`src/rtl/serial_add_sub_pkg.sv`:
```
// serial_add_sub_pkg: shared FSM state type and operation codes for serial_add_sub.
package serial_add_sub_pkg;

    typedef enum logic {IDLE, RUN} state_t;

    localparam logic OP_ADD = 1'b0;
    localparam logic OP_SUB = 1'b1;

endpackage

```
`src/rtl/serial_fa.sv`:
```
// serial_fa: combinational 1-bit full adder, the only arithmetic cell of serial_add_sub.
module serial_fa (
    input  logic a,
    input  logic b,
    input  logic cin,
    output logic s,
    output logic cout
);

    assign s    = a ^ b ^ cin;
    assign cout = (a & b) | (a & cin) | (b & cin);

endmodule

```
`src/rtl/serial_add_sub.sv`:
```
// serial_add_sub: bit-serial WIDTH-bit adder/subtractor, one result bit per clock, LSB first.
// Define SERIAL_ADD_SUB_OVF_EN to add the two's-complement overflow output ovf.
module serial_add_sub
    import serial_add_sub_pkg::*;
#(
    parameter int WIDTH = 4,
    localparam int CNT_W = $clog2(WIDTH + 1)
) (
    input  logic             clk,
    input  logic             rst_n,
    input  logic             start,
    input  logic [WIDTH-1:0] a,
    input  logic [WIDTH-1:0] b,
    input  logic             en,
    output logic             busy,
    output logic             done,
    output logic [WIDTH-1:0] result,
`ifdef SERIAL_ADD_SUB_OVF_EN
    output logic             carry,
    output logic             ovf
`else
    output logic             carry
`endif
);

    state_t           state, state_nx;
    logic [CNT_W-1:0] cnt;
    logic [WIDTH-1:0] a_sr, b_sr;
    logic             c, s, cout, accept, last;

    serial_fa u_fa (
        .a   (a_sr[0]),
        .b   (b_sr[0]),
        .cin (c),
        .s   (s),
        .cout(cout)
    );

    assign accept = (state == IDLE) && start;
    assign last   = (state == RUN) && (cnt == CNT_W'(WIDTH - 1));
    assign busy   = (state == RUN);

    always_comb begin
        state_nx = state;
        state_nx = (state == IDLE) ? (start ? RUN : IDLE) : (last ? IDLE : RUN);
    end

    always_ff @(posedge clk or negedge rst_n) begin
        if (!rst_n) state <= IDLE;
        else        state <= state_nx;
    end

    // The A register doubles as the accumulator: sum bits enter at the MSB as operand bits leave.
    always_ff @(posedge clk or negedge rst_n) begin
        if (!rst_n) begin
            done   <= 1'b0;
            result <= '0;
            carry  <= 1'b0;
            cnt    <= '0;
            a_sr   <= '0;
            b_sr   <= '0;
            c      <= 1'b0;
        end else begin
            done <= last;
            if (accept) begin
                a_sr <= a;
                b_sr <= b ^ {WIDTH{en}};
                c    <= (en == OP_SUB);
                cnt  <= '0;
            end else if (state == RUN) begin
                a_sr <= {s, a_sr[WIDTH-1:1]};
                b_sr <= b_sr >> 1;
                c    <= cout;
                cnt  <= cnt + CNT_W'(1);
                if (last) begin
                    result <= {s, a_sr[WIDTH-1:1]};
                    carry  <= cout;
                end
            end
        end
    end

`ifdef SERIAL_ADD_SUB_OVF_EN
    // On the last bit c is the carry into the MSB.
    always_ff @(posedge clk or negedge rst_n) begin
        if (!rst_n)    ovf <= 1'b0;
        else if (last) ovf <= c ^ cout;
    end
`endif

endmodule

```
`config.mk`:
```
export PLATFORM = asap7
export DESIGN_NAME = serial_add_sub
export DESIGN_NICKNAME = d
export VERILOG_FILES = /design/src/rtl/serial_add_sub_pkg.sv /design/src/rtl/serial_fa.sv /design/src/rtl/serial_add_sub.sv
export SDC_FILE = /design/constraint.sdc
export NUM_CORES = 1
export LEC_CHECK = 0
export BUFFER_PORTS_ARGS = -buffer_cell BUFx2_ASAP7_75t_R
export CAP_MARGIN = 30
export CORE_UTILIZATION = 35
export CORNER = TC
export DETAILED_ROUTE_END_ITERATION = 10
export PLACE_DENSITY = 0.61
export SLEW_MARGIN = 20
export SYNTH_ARGS = -nofsm -noshare
export SYNTH_HDL_FRONTEND = slang
export SYNTH_SLANG_ARGS = --single-unit
```
`constraint.sdc`:
```
# times in ps, capacitances in fF
create_clock -name clk -period 180 [get_ports clk]
set_input_delay 27 -clock clk [delete_from_list [all_inputs] [get_ports clk]]
set_output_delay 27 -clock clk [all_outputs]
set_load 1 [all_outputs]
```
==> reports/qor.txt, run 1 <==
DP HPWL -> 182 um
worst path bufs/invs -> 2
Hold/Removal Path Class -> primary input to asynchronous set/reset pin
post-synthesis instance total -> 94
final WL -> 252 um
worst skew pair latency -> 46 ps
die height -> 8.51 um
Mean Syn Cell Area -> 0.158 um2
unrepaired setup endpoints after global routing -> yes
antenna diode count -> 0
FMAX -> 5130 MHz
placed insts -> 181
post-layout min period -> 195 ps
Peak VDD IR -> 8.66 mV
critical path, cell by cell -> INVx1, FAx1, BUFx3, AOI21x1
io pins -> 19
failing checks -> negative setup slack
flops & latches, synth -> 19
CTS buffer count -> 3
M4 WL -> 23 um
sequential fraction of the synthesis area -> 0.486
post-synthesis simple-gate area fraction -> 0.118
core footprint -> 39.9 um2
CTS max path bufs -> 2
leakage dissipation -> 15.1 nW
Routed wire per std cell -> 1.27 um
setup violators final -> 17
DR pass1 iterations -> 2
data arrival time of the worst path -> 228 ps
WHS -> 12.5 ps
Critical Path Source Type -> flip-flop
CTS tree -> built
complex-gate fraction of the synthesized area -> 0.237
Setup crit end kind -> flip-flop
most common cell after layout, fill and taps aside -> BUFx2
die span in x -> 8.51 um
mapped cell area -> 14.8 um2
vias in the first global route -> 975
post-synthesis xor/xnor area fraction -> 0.0433
critical path's top delay family -> flip-flops
final hold viol count -> 0
Critical Path Max Stage Delay -> 66 ps
DR vias/cell -> 5.08
pwr/cell area -> 36200 mW/mm2
WL M3 -> 121 um
Max-Cap Viols -> 0
Starting Density -> 0.371
largest net degree at the start of global routing -> 19
largest family of logic cells by synthesized area -> compound AO/OA/AOI/OAI gates
total gr overflow -> 0
Final Slew Violations -> 0
most frequent cells in the layout -> BUFx2 (23), DFFASRHQNx1 (19), TIEHIx1 (19)
total power draw -> 746 uW
worst clock skew -> 3.33 ps
Routed M2 length -> 98 um
Tcrit/Tclk final -> 1.08
H-tree Lvls -> 1
Place WS -> -12.7 ps
DR DRC count -> 0
Critical Path RT -> 213 ps
CTS Sinks -> 19
total number of yosys warnings -> 1
Post-Layout Cell Count -> 198
vias -> 1005
Syn-to-layout area delta -> 39.2%
Row Count -> 23
Slew HR -> 0.769
Adder-Cell Fraction of Synth Area -> 0.0138
final worst slack -> -15.0 ps
Crit Path Max Fanout -> 2
outcome -> finished with violations
1st-iter DRT viols -> 15
Setup Crit Path Kind -> flip-flop to flip-flop
CP max-delay cell -> DFFASRHQNx1
Nets -> 166
root buffer cell -> BUFx2
Port Buf Inserts -> 18
Antenna Nets Post-Route -> 0
die area -> 72.3 um2
Reg clk slew, reported paths -> 34 ps
routability cong. -> 0.467
share of cells above drive strength 1 -> 0.454
Total GRT Usage -> 0.0484
Worst Tran Pin Value -> 74.0 ps
Synth cell types -> 23
first-pass GRT wire length -> 426 um
==> worst min-delay path, cell delays in order <==
cell	delay, ps
BUFx2	13
BUFx2	16
BUFx2	39
==> sequential cells by signal (all words and copies together), names as in the netlist <==
signal	cells
a_sr	4
b_sr	4
result	4
cnt	3
busy	1
c	1
carry	1
done	1
==> cell type report <==
class / count / area (um2)
tap: 46 / 1.34
sequential: 19 / 7.20
multi-input combinational: 52 / 6.17
tie: 19 / 0.831
timing repair buffer: 41 / 3.88
fill: 217 / 19.3
inverter: 17 / 0.773
clock buffer: 4 / 0.423
==> routing by layer <==
| layer | share of wire | up-vias | track usage |
|---|---|---|---|
| M1 | - | 398 | - |
| M6 | 0 | 0 | 0 |
| M5 | 0.032 | 0 | 0.0219 |
| M4 | 0.091 | 9 | 0.0191 |
| M2 | 0.39 | 551 | 0.104 |
| M7 | 0 | - | 0 |
| M3 | 0.48 | 47 | 0.0935 |
==> where the power goes <==
part | switching, mW | internal, mW | total, mW
registers | 0.0446 | 0.211 | 0.255
clock network | 0.0400 | 0.0405 | 0.0804
logic | 0.171 | 0.239 | 0.411
==> kinds of logic after synthesis <==
| kind of cell | count (synthesis) |
|---|---|
| flip-flops | 19 |
| AO/OA/AOI/OAI | 30 |
| other | 1 |
| AND/OR/NAND/NOR | 17 |
| XOR/XNOR | 4 |
| buffers and inverters | 22 |
| adder cells (fa/ha/maj) | 1 |
==> stage by stage <==
step	cell area (um2)	setup TNS (ps)	util
after CTS	20.0	-182	0.500
final	20.6	-181	0.517
after detailed placement	18.7	-78.9	0.469
after floorplan	15.6	-34.4	-
after global routing	20.6	-268	0.517
after global placement	18.7	-70.9	0.469
==> path summary, 6_finish.rpt <==
kind	depth (start not counted)	start	to	slack (ps)
setup / recovery	4	c	a_sr[3]	-15
hold / removal	3	rst_n	a_sr[3]	13
setup reg to reg	4	c	a_sr[3]	-15
hold reg to reg	1	a_sr[3]	a_sr[2]	58
max in group asynchronous	4	rst_n	a_sr[2]	109
min in group clk	4	a[2]	a_sr[2]	14
==> Yosys cell counts (all sizes together) <==
library cell  number  area, um2
AND2               2      0.175
AND3               5      0.437
AO21               2      0.175
AO22               3      0.394
AOI21             10       1.17
BUF                5      0.714
DFFASRHQN         19       7.20
FA                 1      0.204
INV               17      0.744
NAND2              9      0.846
NOR3               1      0.292
OA21               7      0.714
OA211              5      0.583
OA22               1      0.146
OA31               1      0.219
OAI21              1      0.117
TIEHI              1     0.0437
XNOR2              3      0.481
XOR2               1      0.160
==> what timing repair did <==
| action | CTS | global route |
|---|---|---|
| hold buffers | 3 | 0 |
| resized for setup | 6 | 2 |
| pin swaps | 9 | 2 |
| setup buffers | 4 | 6 |
| hold endpoints to repair | 19 | 0 |
| setup endpoints to repair | 16 | 25 |
No activity file was read; power rests on OpenSTA's default activity.
==> run 2, diff against run 1 <==
- CTS_BUF_LIST: not set -> BUFx8_ASAP7_75t_R BUFx16f_ASAP7_75t_R
==> run 2 against run 1 <==
- the run still ends with negative setup slack unresolved
- clock power increased by 24%
- global-route usage is 0.12 points lower
- combinational power decreased by 6.6%
- non-clock buffer count fell by 7
- sequential cell count is the same
- die area unchanged
- worst setup slack gained 2.4 ps
- final cell count shrank 3.5%
- worst hold slack worse by 6.6 ps
- critical path type unchanged
- largest power group unchanged
==> reports/qor.txt, run 2 (same netlist as run 1, synthesis figures left out) <==
Crit Path Max Fanout -> 2 (unchanged)
Post-Layout Cell Count -> 191 (-3.5%)
DR pass1 iterations -> 2 (unchanged)
share of cells above drive strength 1 -> 0.428 (-0.0264)
io pins -> 19 (unchanged)
final hold viol count -> 0 (unchanged)
outcome -> finished with violations
worst r2r src -> c
data arrival time of the worst path -> 221 ps (-7 ps)
DR vias/cell -> 5.19 (+2.3%)
post-route design area -> 20.2 um2 (-2.1%)
pwr/cell area -> 36900 mW/mm2 (+2.0%)
CTS buffer count -> 3 (unchanged)
final worst slack -> -12.6 ps (+2.42 ps)
Slew HR -> 0.735 (-0.0339)
Antenna Nets Post-Route -> 0 (unchanged)
FMAX -> 5190 MHz (+1.3%)
Total GRT Usage -> 0.0473 (-0.00116)
critical path, cell by cell -> INVx1, FAx1, BUFx3, AOI21x1
Setup crit end kind -> flip-flop
total power draw -> 746 uW (about the same)
Max-Cap Viols -> 0 (unchanged)
worst path bufs/invs -> 2 (unchanged)
die span in x -> 8.51 um (unchanged)
Stages on worst setup path -> 4 (unchanged)
first-pass GRT wire length -> 414 um (-2.8%)
Setup Crit Path Kind -> flip-flop to flip-flop
CTS tree -> built
unrepaired setup endpoints after global routing -> yes
DR DRC count -> 0 (unchanged)
post-layout min period -> 193 ps (-2.42 ps)
critical path's top delay family -> flip-flops
worst-case reg-to-reg path depth -> 4 (unchanged)
Post-Route Setup TNS -> -123 ps (+57.5 ps)
Peak VDD IR -> 9.54 mV (+10%)
Critical Path RT -> 208 ps (-5 ps)
Port Buf Inserts -> 18 (unchanged)
FF-to-FF setup slack -> -13 ps (+2 ps)
largest net degree at the start of global routing -> 20 (+1)
worst r2r dst -> a_sr[3]
H-tree Lvls -> 1 (unchanged)
Routed wire per std cell -> 1.30 um (+2.4%)
Tcrit/Tclk final -> 1.07 (-0.0135)
leakage dissipation -> 14.7 nW (-2.8%)
Hold/Removal Path Class -> primary input to asynchronous set/reset pin
Reg clk slew, reported paths -> 15 ps (-19 ps)
DP HPWL -> 182 um (unchanged)
1st-iter DRT viols -> 22 (+7)
Layout Utilization -> 0.506 (-0.0106)
Place WS -> -12.7 ps (unchanged)
CTS max path bufs -> 2 (unchanged)
worst skew pair latency -> 44 ps (-2 ps)
total gr overflow -> 0 (unchanged)
WHS -> 5.91 ps (-6.62 ps)
Critical Path Source Type -> flip-flop
Row Count -> 23 (unchanged)
root buffer cell -> BUFx8
die area -> 72.3 um2 (unchanged)
core footprint -> 39.9 um2 (unchanged)
failing checks -> negative setup slack
most frequent cells in the layout -> DFFASRHQNx1 (19), TIEHIx1 (19), BUFx2 (18)
worst clock skew -> 1.21 ps (-2.12 ps)
CP max-delay cell -> DFFASRHQNx1
Final Slew Violations -> 0 (unchanged)
placed insts -> 181 (unchanged)
Critical Path Max Stage Delay -> 60 ps (-6 ps)
CTS Sinks -> 19 (unchanged)
Syn-to-layout area delta -> 36.3%
vias -> 992 (-1.3%)
vias in the first global route -> 954 (-2.2%)
routability cong. -> 0.467 (unchanged)
die height -> 8.51 um (unchanged)
antenna diode count -> 0 (unchanged)
final WL -> 249 um (-1.2%)
dpl cell area -> 18.7 um2 (unchanged)
Worst Tran Pin Value -> 84.8 ps (+10.8 ps)
Starting Density -> 0.371 (unchanged)
setup violators final -> 17 (unchanged)
Nets -> 159 (-4.2%)
largest registers -> a_sr (4), b_sr (4), result (4)
==> run 2: changes by cell type in the layout (fill, tap and decap cells not counted) <==
cell and delta:
BUFx3 -5, BUFx2 -5, INVx2 +1, BUFx10 -1
BUFx8 +3
==> run 2: area by class of cell <==
| cell class | count | area [um2] |
|---|---|---|
| tie cells | 19 | 0.831 |
| fillers | 212 | 19.7 |
| multi-input cells | 52 | 6.17 |
| clock inverters | 1 | 0.0583 |
| inverters | 17 | 0.773 |
| clock buffers | 3 | 0.525 |
| flip-flops and latches | 19 | 7.20 |
| repair buffers | 34 | 3.30 |
| well taps | 46 | 1.34 |
==> run 2: timing repair <==
| action | CTS | global route |
|---|---|---|
| setup buffers | 3 | 2 |
| resized for setup | 6 | 2 |
| hold buffers | 1 | 0 |
| setup endpoints to repair | 13 | 19 |
| pin swaps | 5 | 4 |
| endpoints found under the hold margin | 19 | 0 |
==> run 2: worst register-to-register path: stages, from the launching register on <==
cell and delay, ps:
DFFASRHQNx1 60, INVx1 19, FAx1 57, BUFx3 29, AOI21x1 11
==> run 2: how the worst max path moves through the flow <==
stage / startpoint / end / slack (ps)
after detailed placement: a_sr[0] / a_sr[3] / -13
after CTS: busy / cnt[1] / -13
after global placement: a_sr[0] / result[3] / -10
after floorplan: a_sr[0] / result[3] / -11
after global routing: c / a_sr[3] / -17
final: c / a_sr[3] / -13
==> run 2: metal layers <==
layer,global-route usage,wire [um]
M7,0,0
M6,0,0
M5,0.0200,8
M4,0.0214,24
M3,0.0912,115
M2,0.100,100
==> run 2: power breakdown <==
group          switching (mW)  total, mW  internal (mW)
Sequential             0.0486      0.261          0.213
Clock                  0.0422      0.100         0.0582
Combinational           0.164      0.384          0.220
Total                   0.255      0.746          0.491
==> run 3, diff against run 2 <==
- CORE_MARGIN: not set -> 0.5
==> run 3 against run 2 <==
- largest cell class unchanged
- largest power group unchanged
- final cell count fell by 1.0%
- critical endpoint is now result[3]
- sequential share of layout area rose by 1.1 points
- combinational power fell by 9.4%
- the flow still finishes with violations (negative setup slack)
- clock power barely moved
==> reports/qor.txt, run 3 (same netlist as run 1, synthesis figures left out) <==
worst r2r dst -> result[3]
placed insts -> 179 (-1.1%)
dpl cell area -> 18.4 um2 (-1.9%)
CTS buffer count -> 3 (unchanged)
io pins -> 19 (unchanged)
routability cong. -> 0.472 (+1.0%)
worst r2r src -> busy
CP max-delay cell -> DFFASRHQNx1
Critical Path Source Type -> flip-flop
Critical Path Max Stage Delay -> 66 ps (+5 ps)
Port Buf Inserts -> 18 (unchanged)
Post-Layout Cell Count -> 189 (-1.0%)
DR pass1 iterations -> 2 (unchanged)
CTS max path bufs -> 2 (unchanged)
DR DRC count -> 0 (unchanged)
data arrival time of the worst path -> 216 ps (-5 ps)
largest net degree at the start of global routing -> 20 (unchanged)
post-layout min period -> 190 ps (-2.99 ps)
Filler cells -> 223 (+5.2%)
Nets -> 157 (-1.3%)
Routed wire per std cell -> 1.22 um (-6.7%)
worst path bufs/invs -> 2 (unchanged)
die area -> 56.3 um2 (-22%)
Post-Route Setup TNS -> -81.6 ps (+41.4 ps)
Crit Path Max Fanout -> 7 (+5)
Routed M2 length -> 95 um (-5.0%)
H-tree Lvls -> 1 (unchanged)
leakage dissipation -> 13.4 nW (-8.6%)
Syn-to-layout area delta -> 32.4%
core footprint -> 39.9 um2 (unchanged)
die height -> 7.51 um (-12%)
setup violators final -> 13 (-4)
critical path, cell by cell -> BUFx3, NOR3x2, NAND2x2, BUFx6f, AOI21x1
final WL -> 230 um (-7.6%)
final hold viol count -> 0 (unchanged)
pwr/cell area -> 36200 mW/mm2 (-1.9%)
Worst Tran Pin Value -> 84.7 ps (-0.0697 ps)
Total GRT Usage -> 0.0577 (+0.0105)
failing checks -> negative setup slack
critical path's top delay family -> flip-flops
most frequent cells in the layout -> DFFASRHQNx1 (19), TIEHIx1 (19), BUFx2 (18)
WL M3 -> 110 um (-4.3%)
vias -> 965 (-2.7%)
CTS Sinks -> 19 (unchanged)
Row Count -> 23 (unchanged)
FMAX -> 5280 MHz (+1.6%)
Critical Path RT -> 206 ps (-2 ps)
Setup Crit Path Kind -> flip-flop to flip-flop
outcome -> finished with violations
Max-Cap Viols -> 0 (unchanged)
FF-to-FF setup slack -> -10 ps (+3 ps)
CTS tree -> built
unrepaired setup endpoints after global routing -> yes
DR vias/cell -> 5.11 (-1.7%)
vias in the first global route -> 998 (+4.6%)
worst skew pair latency -> 44 ps (about the same)
total gr overflow -> 0 (unchanged)
Setup crit end kind -> flip-flop
first-pass GRT wire length -> 420 um (+1.4%)
Tcrit/Tclk final -> 1.05 (-0.0166)
Reg clk slew, reported paths -> 15 ps (about the same)
Slew HR -> 0.735 (about the same)
Layout Utilization -> 0.491 (-0.0146)
DP HPWL -> 164 um (-9.7%)
root buffer cell -> BUFx8
die span in x -> 7.51 um (-12%)
Peak VDD IR -> 9.26 mV (-3.0%)
worst-case reg-to-reg path depth -> 5 (+1)
M4 WL -> 17 um (-29%)
worst clock skew -> 1.61 ps (+0.400 ps)
Final Slew Violations -> 0 (unchanged)
final worst slack -> -9.57 ps (+2.99 ps)
Starting Density -> 0.371 (unchanged)
post-route design area -> 19.6 um2 (-2.9%)
antenna diode count -> 0 (unchanged)
1st-iter DRT viols -> 12 (-45%)
largest registers -> a_sr (4), b_sr (4), result (4)
share of cells above drive strength 1 -> 0.420 (-0.00801)
Antenna Nets Post-Route -> 0 (unchanged)
Hold/Removal Path Class -> primary input to asynchronous set/reset pin
-- run 3: cell count changes in the layout (fill, tap and decap cells not counted) --
cell | before | now
AND2x4 | 1 | 0
BUFx6f | 7 | 4
AND2x2 | 1 | 2
BUFx3 | 8 | 10
BUFx12f | 1 | 0
-- run 3: layer usage --
metal  track usage  vias to the layer above  share of wire
M4          0.0192                       12          0.074
M3           0.115                       48           0.48
M6               0                        0              0
M2           0.130                      525           0.41
M5          0.0194                        0          0.026
M1               -                      380              -
M7               0                        -              0
-- run 3: how the worst max path moves through the flow --
stage | to | from | slack [ps] | cells after the start
floorplan | result[3] | a_sr[0] | -11 | 4
global placement | c | busy | -10 | 3
detailed placement | result[3] | a_sr[0] | -12 | 4
CTS | a_sr[3] | a_sr[0] | -11 | 4
global route | result[3] | busy | -17 | 5
finish | result[3] | busy | -10 | 5
-- run 3: power breakdown --
| part | internal (mW) | switching (mW) | leakage [nW] |
|---|---|---|---|
| Combinational | 0.195 | 0.152 | 9.32 |
| Clock | 0.0578 | 0.0399 | 0.742 |
| Sequential | 0.213 | 0.0525 | 3.36 |
| Total | 0.466 | 0.245 | 13.4 |
-- run 3: repair_timing --
item,4_1_cts,5_1_grt
setup buffers,4,1
setup endpoints to repair,15,18
hold buffers,1,0
pin swaps,3,1
endpoints found under the hold margin,19,0
resized for setup,5,2
-- run 3: cell type report --
| type | instances | area, um2 | area share |
|---|---|---|---|
| inverters | 17 | 0.787 | 0.0401 |
| flip-flops and latches | 19 | 7.20 | 0.367 |
| clock buffers | 3 | 0.525 | 0.0268 |
| well taps | 46 | 1.34 | 0.0684 |
| multi-input cells | 52 | 6.11 | 0.312 |
| tie cells | 19 | 0.831 | 0.0424 |
| repair buffers | 32 | 2.77 | 0.141 |
| clock inverters | 1 | 0.0437 | 0.00223 |
-- run 3: stage by stage --
stage	power, mW	hold WS (ps)	setup WS [ps]
finish	0.710	7.98	-9.57
global route	0.740	10.0	-17.4
CTS	0.708	9.28	-10.8
detailed placement	0.581	42.3	-12.0
global placement	0.577	42.2	-9.71
floorplan	0.496	5.84	-11.5
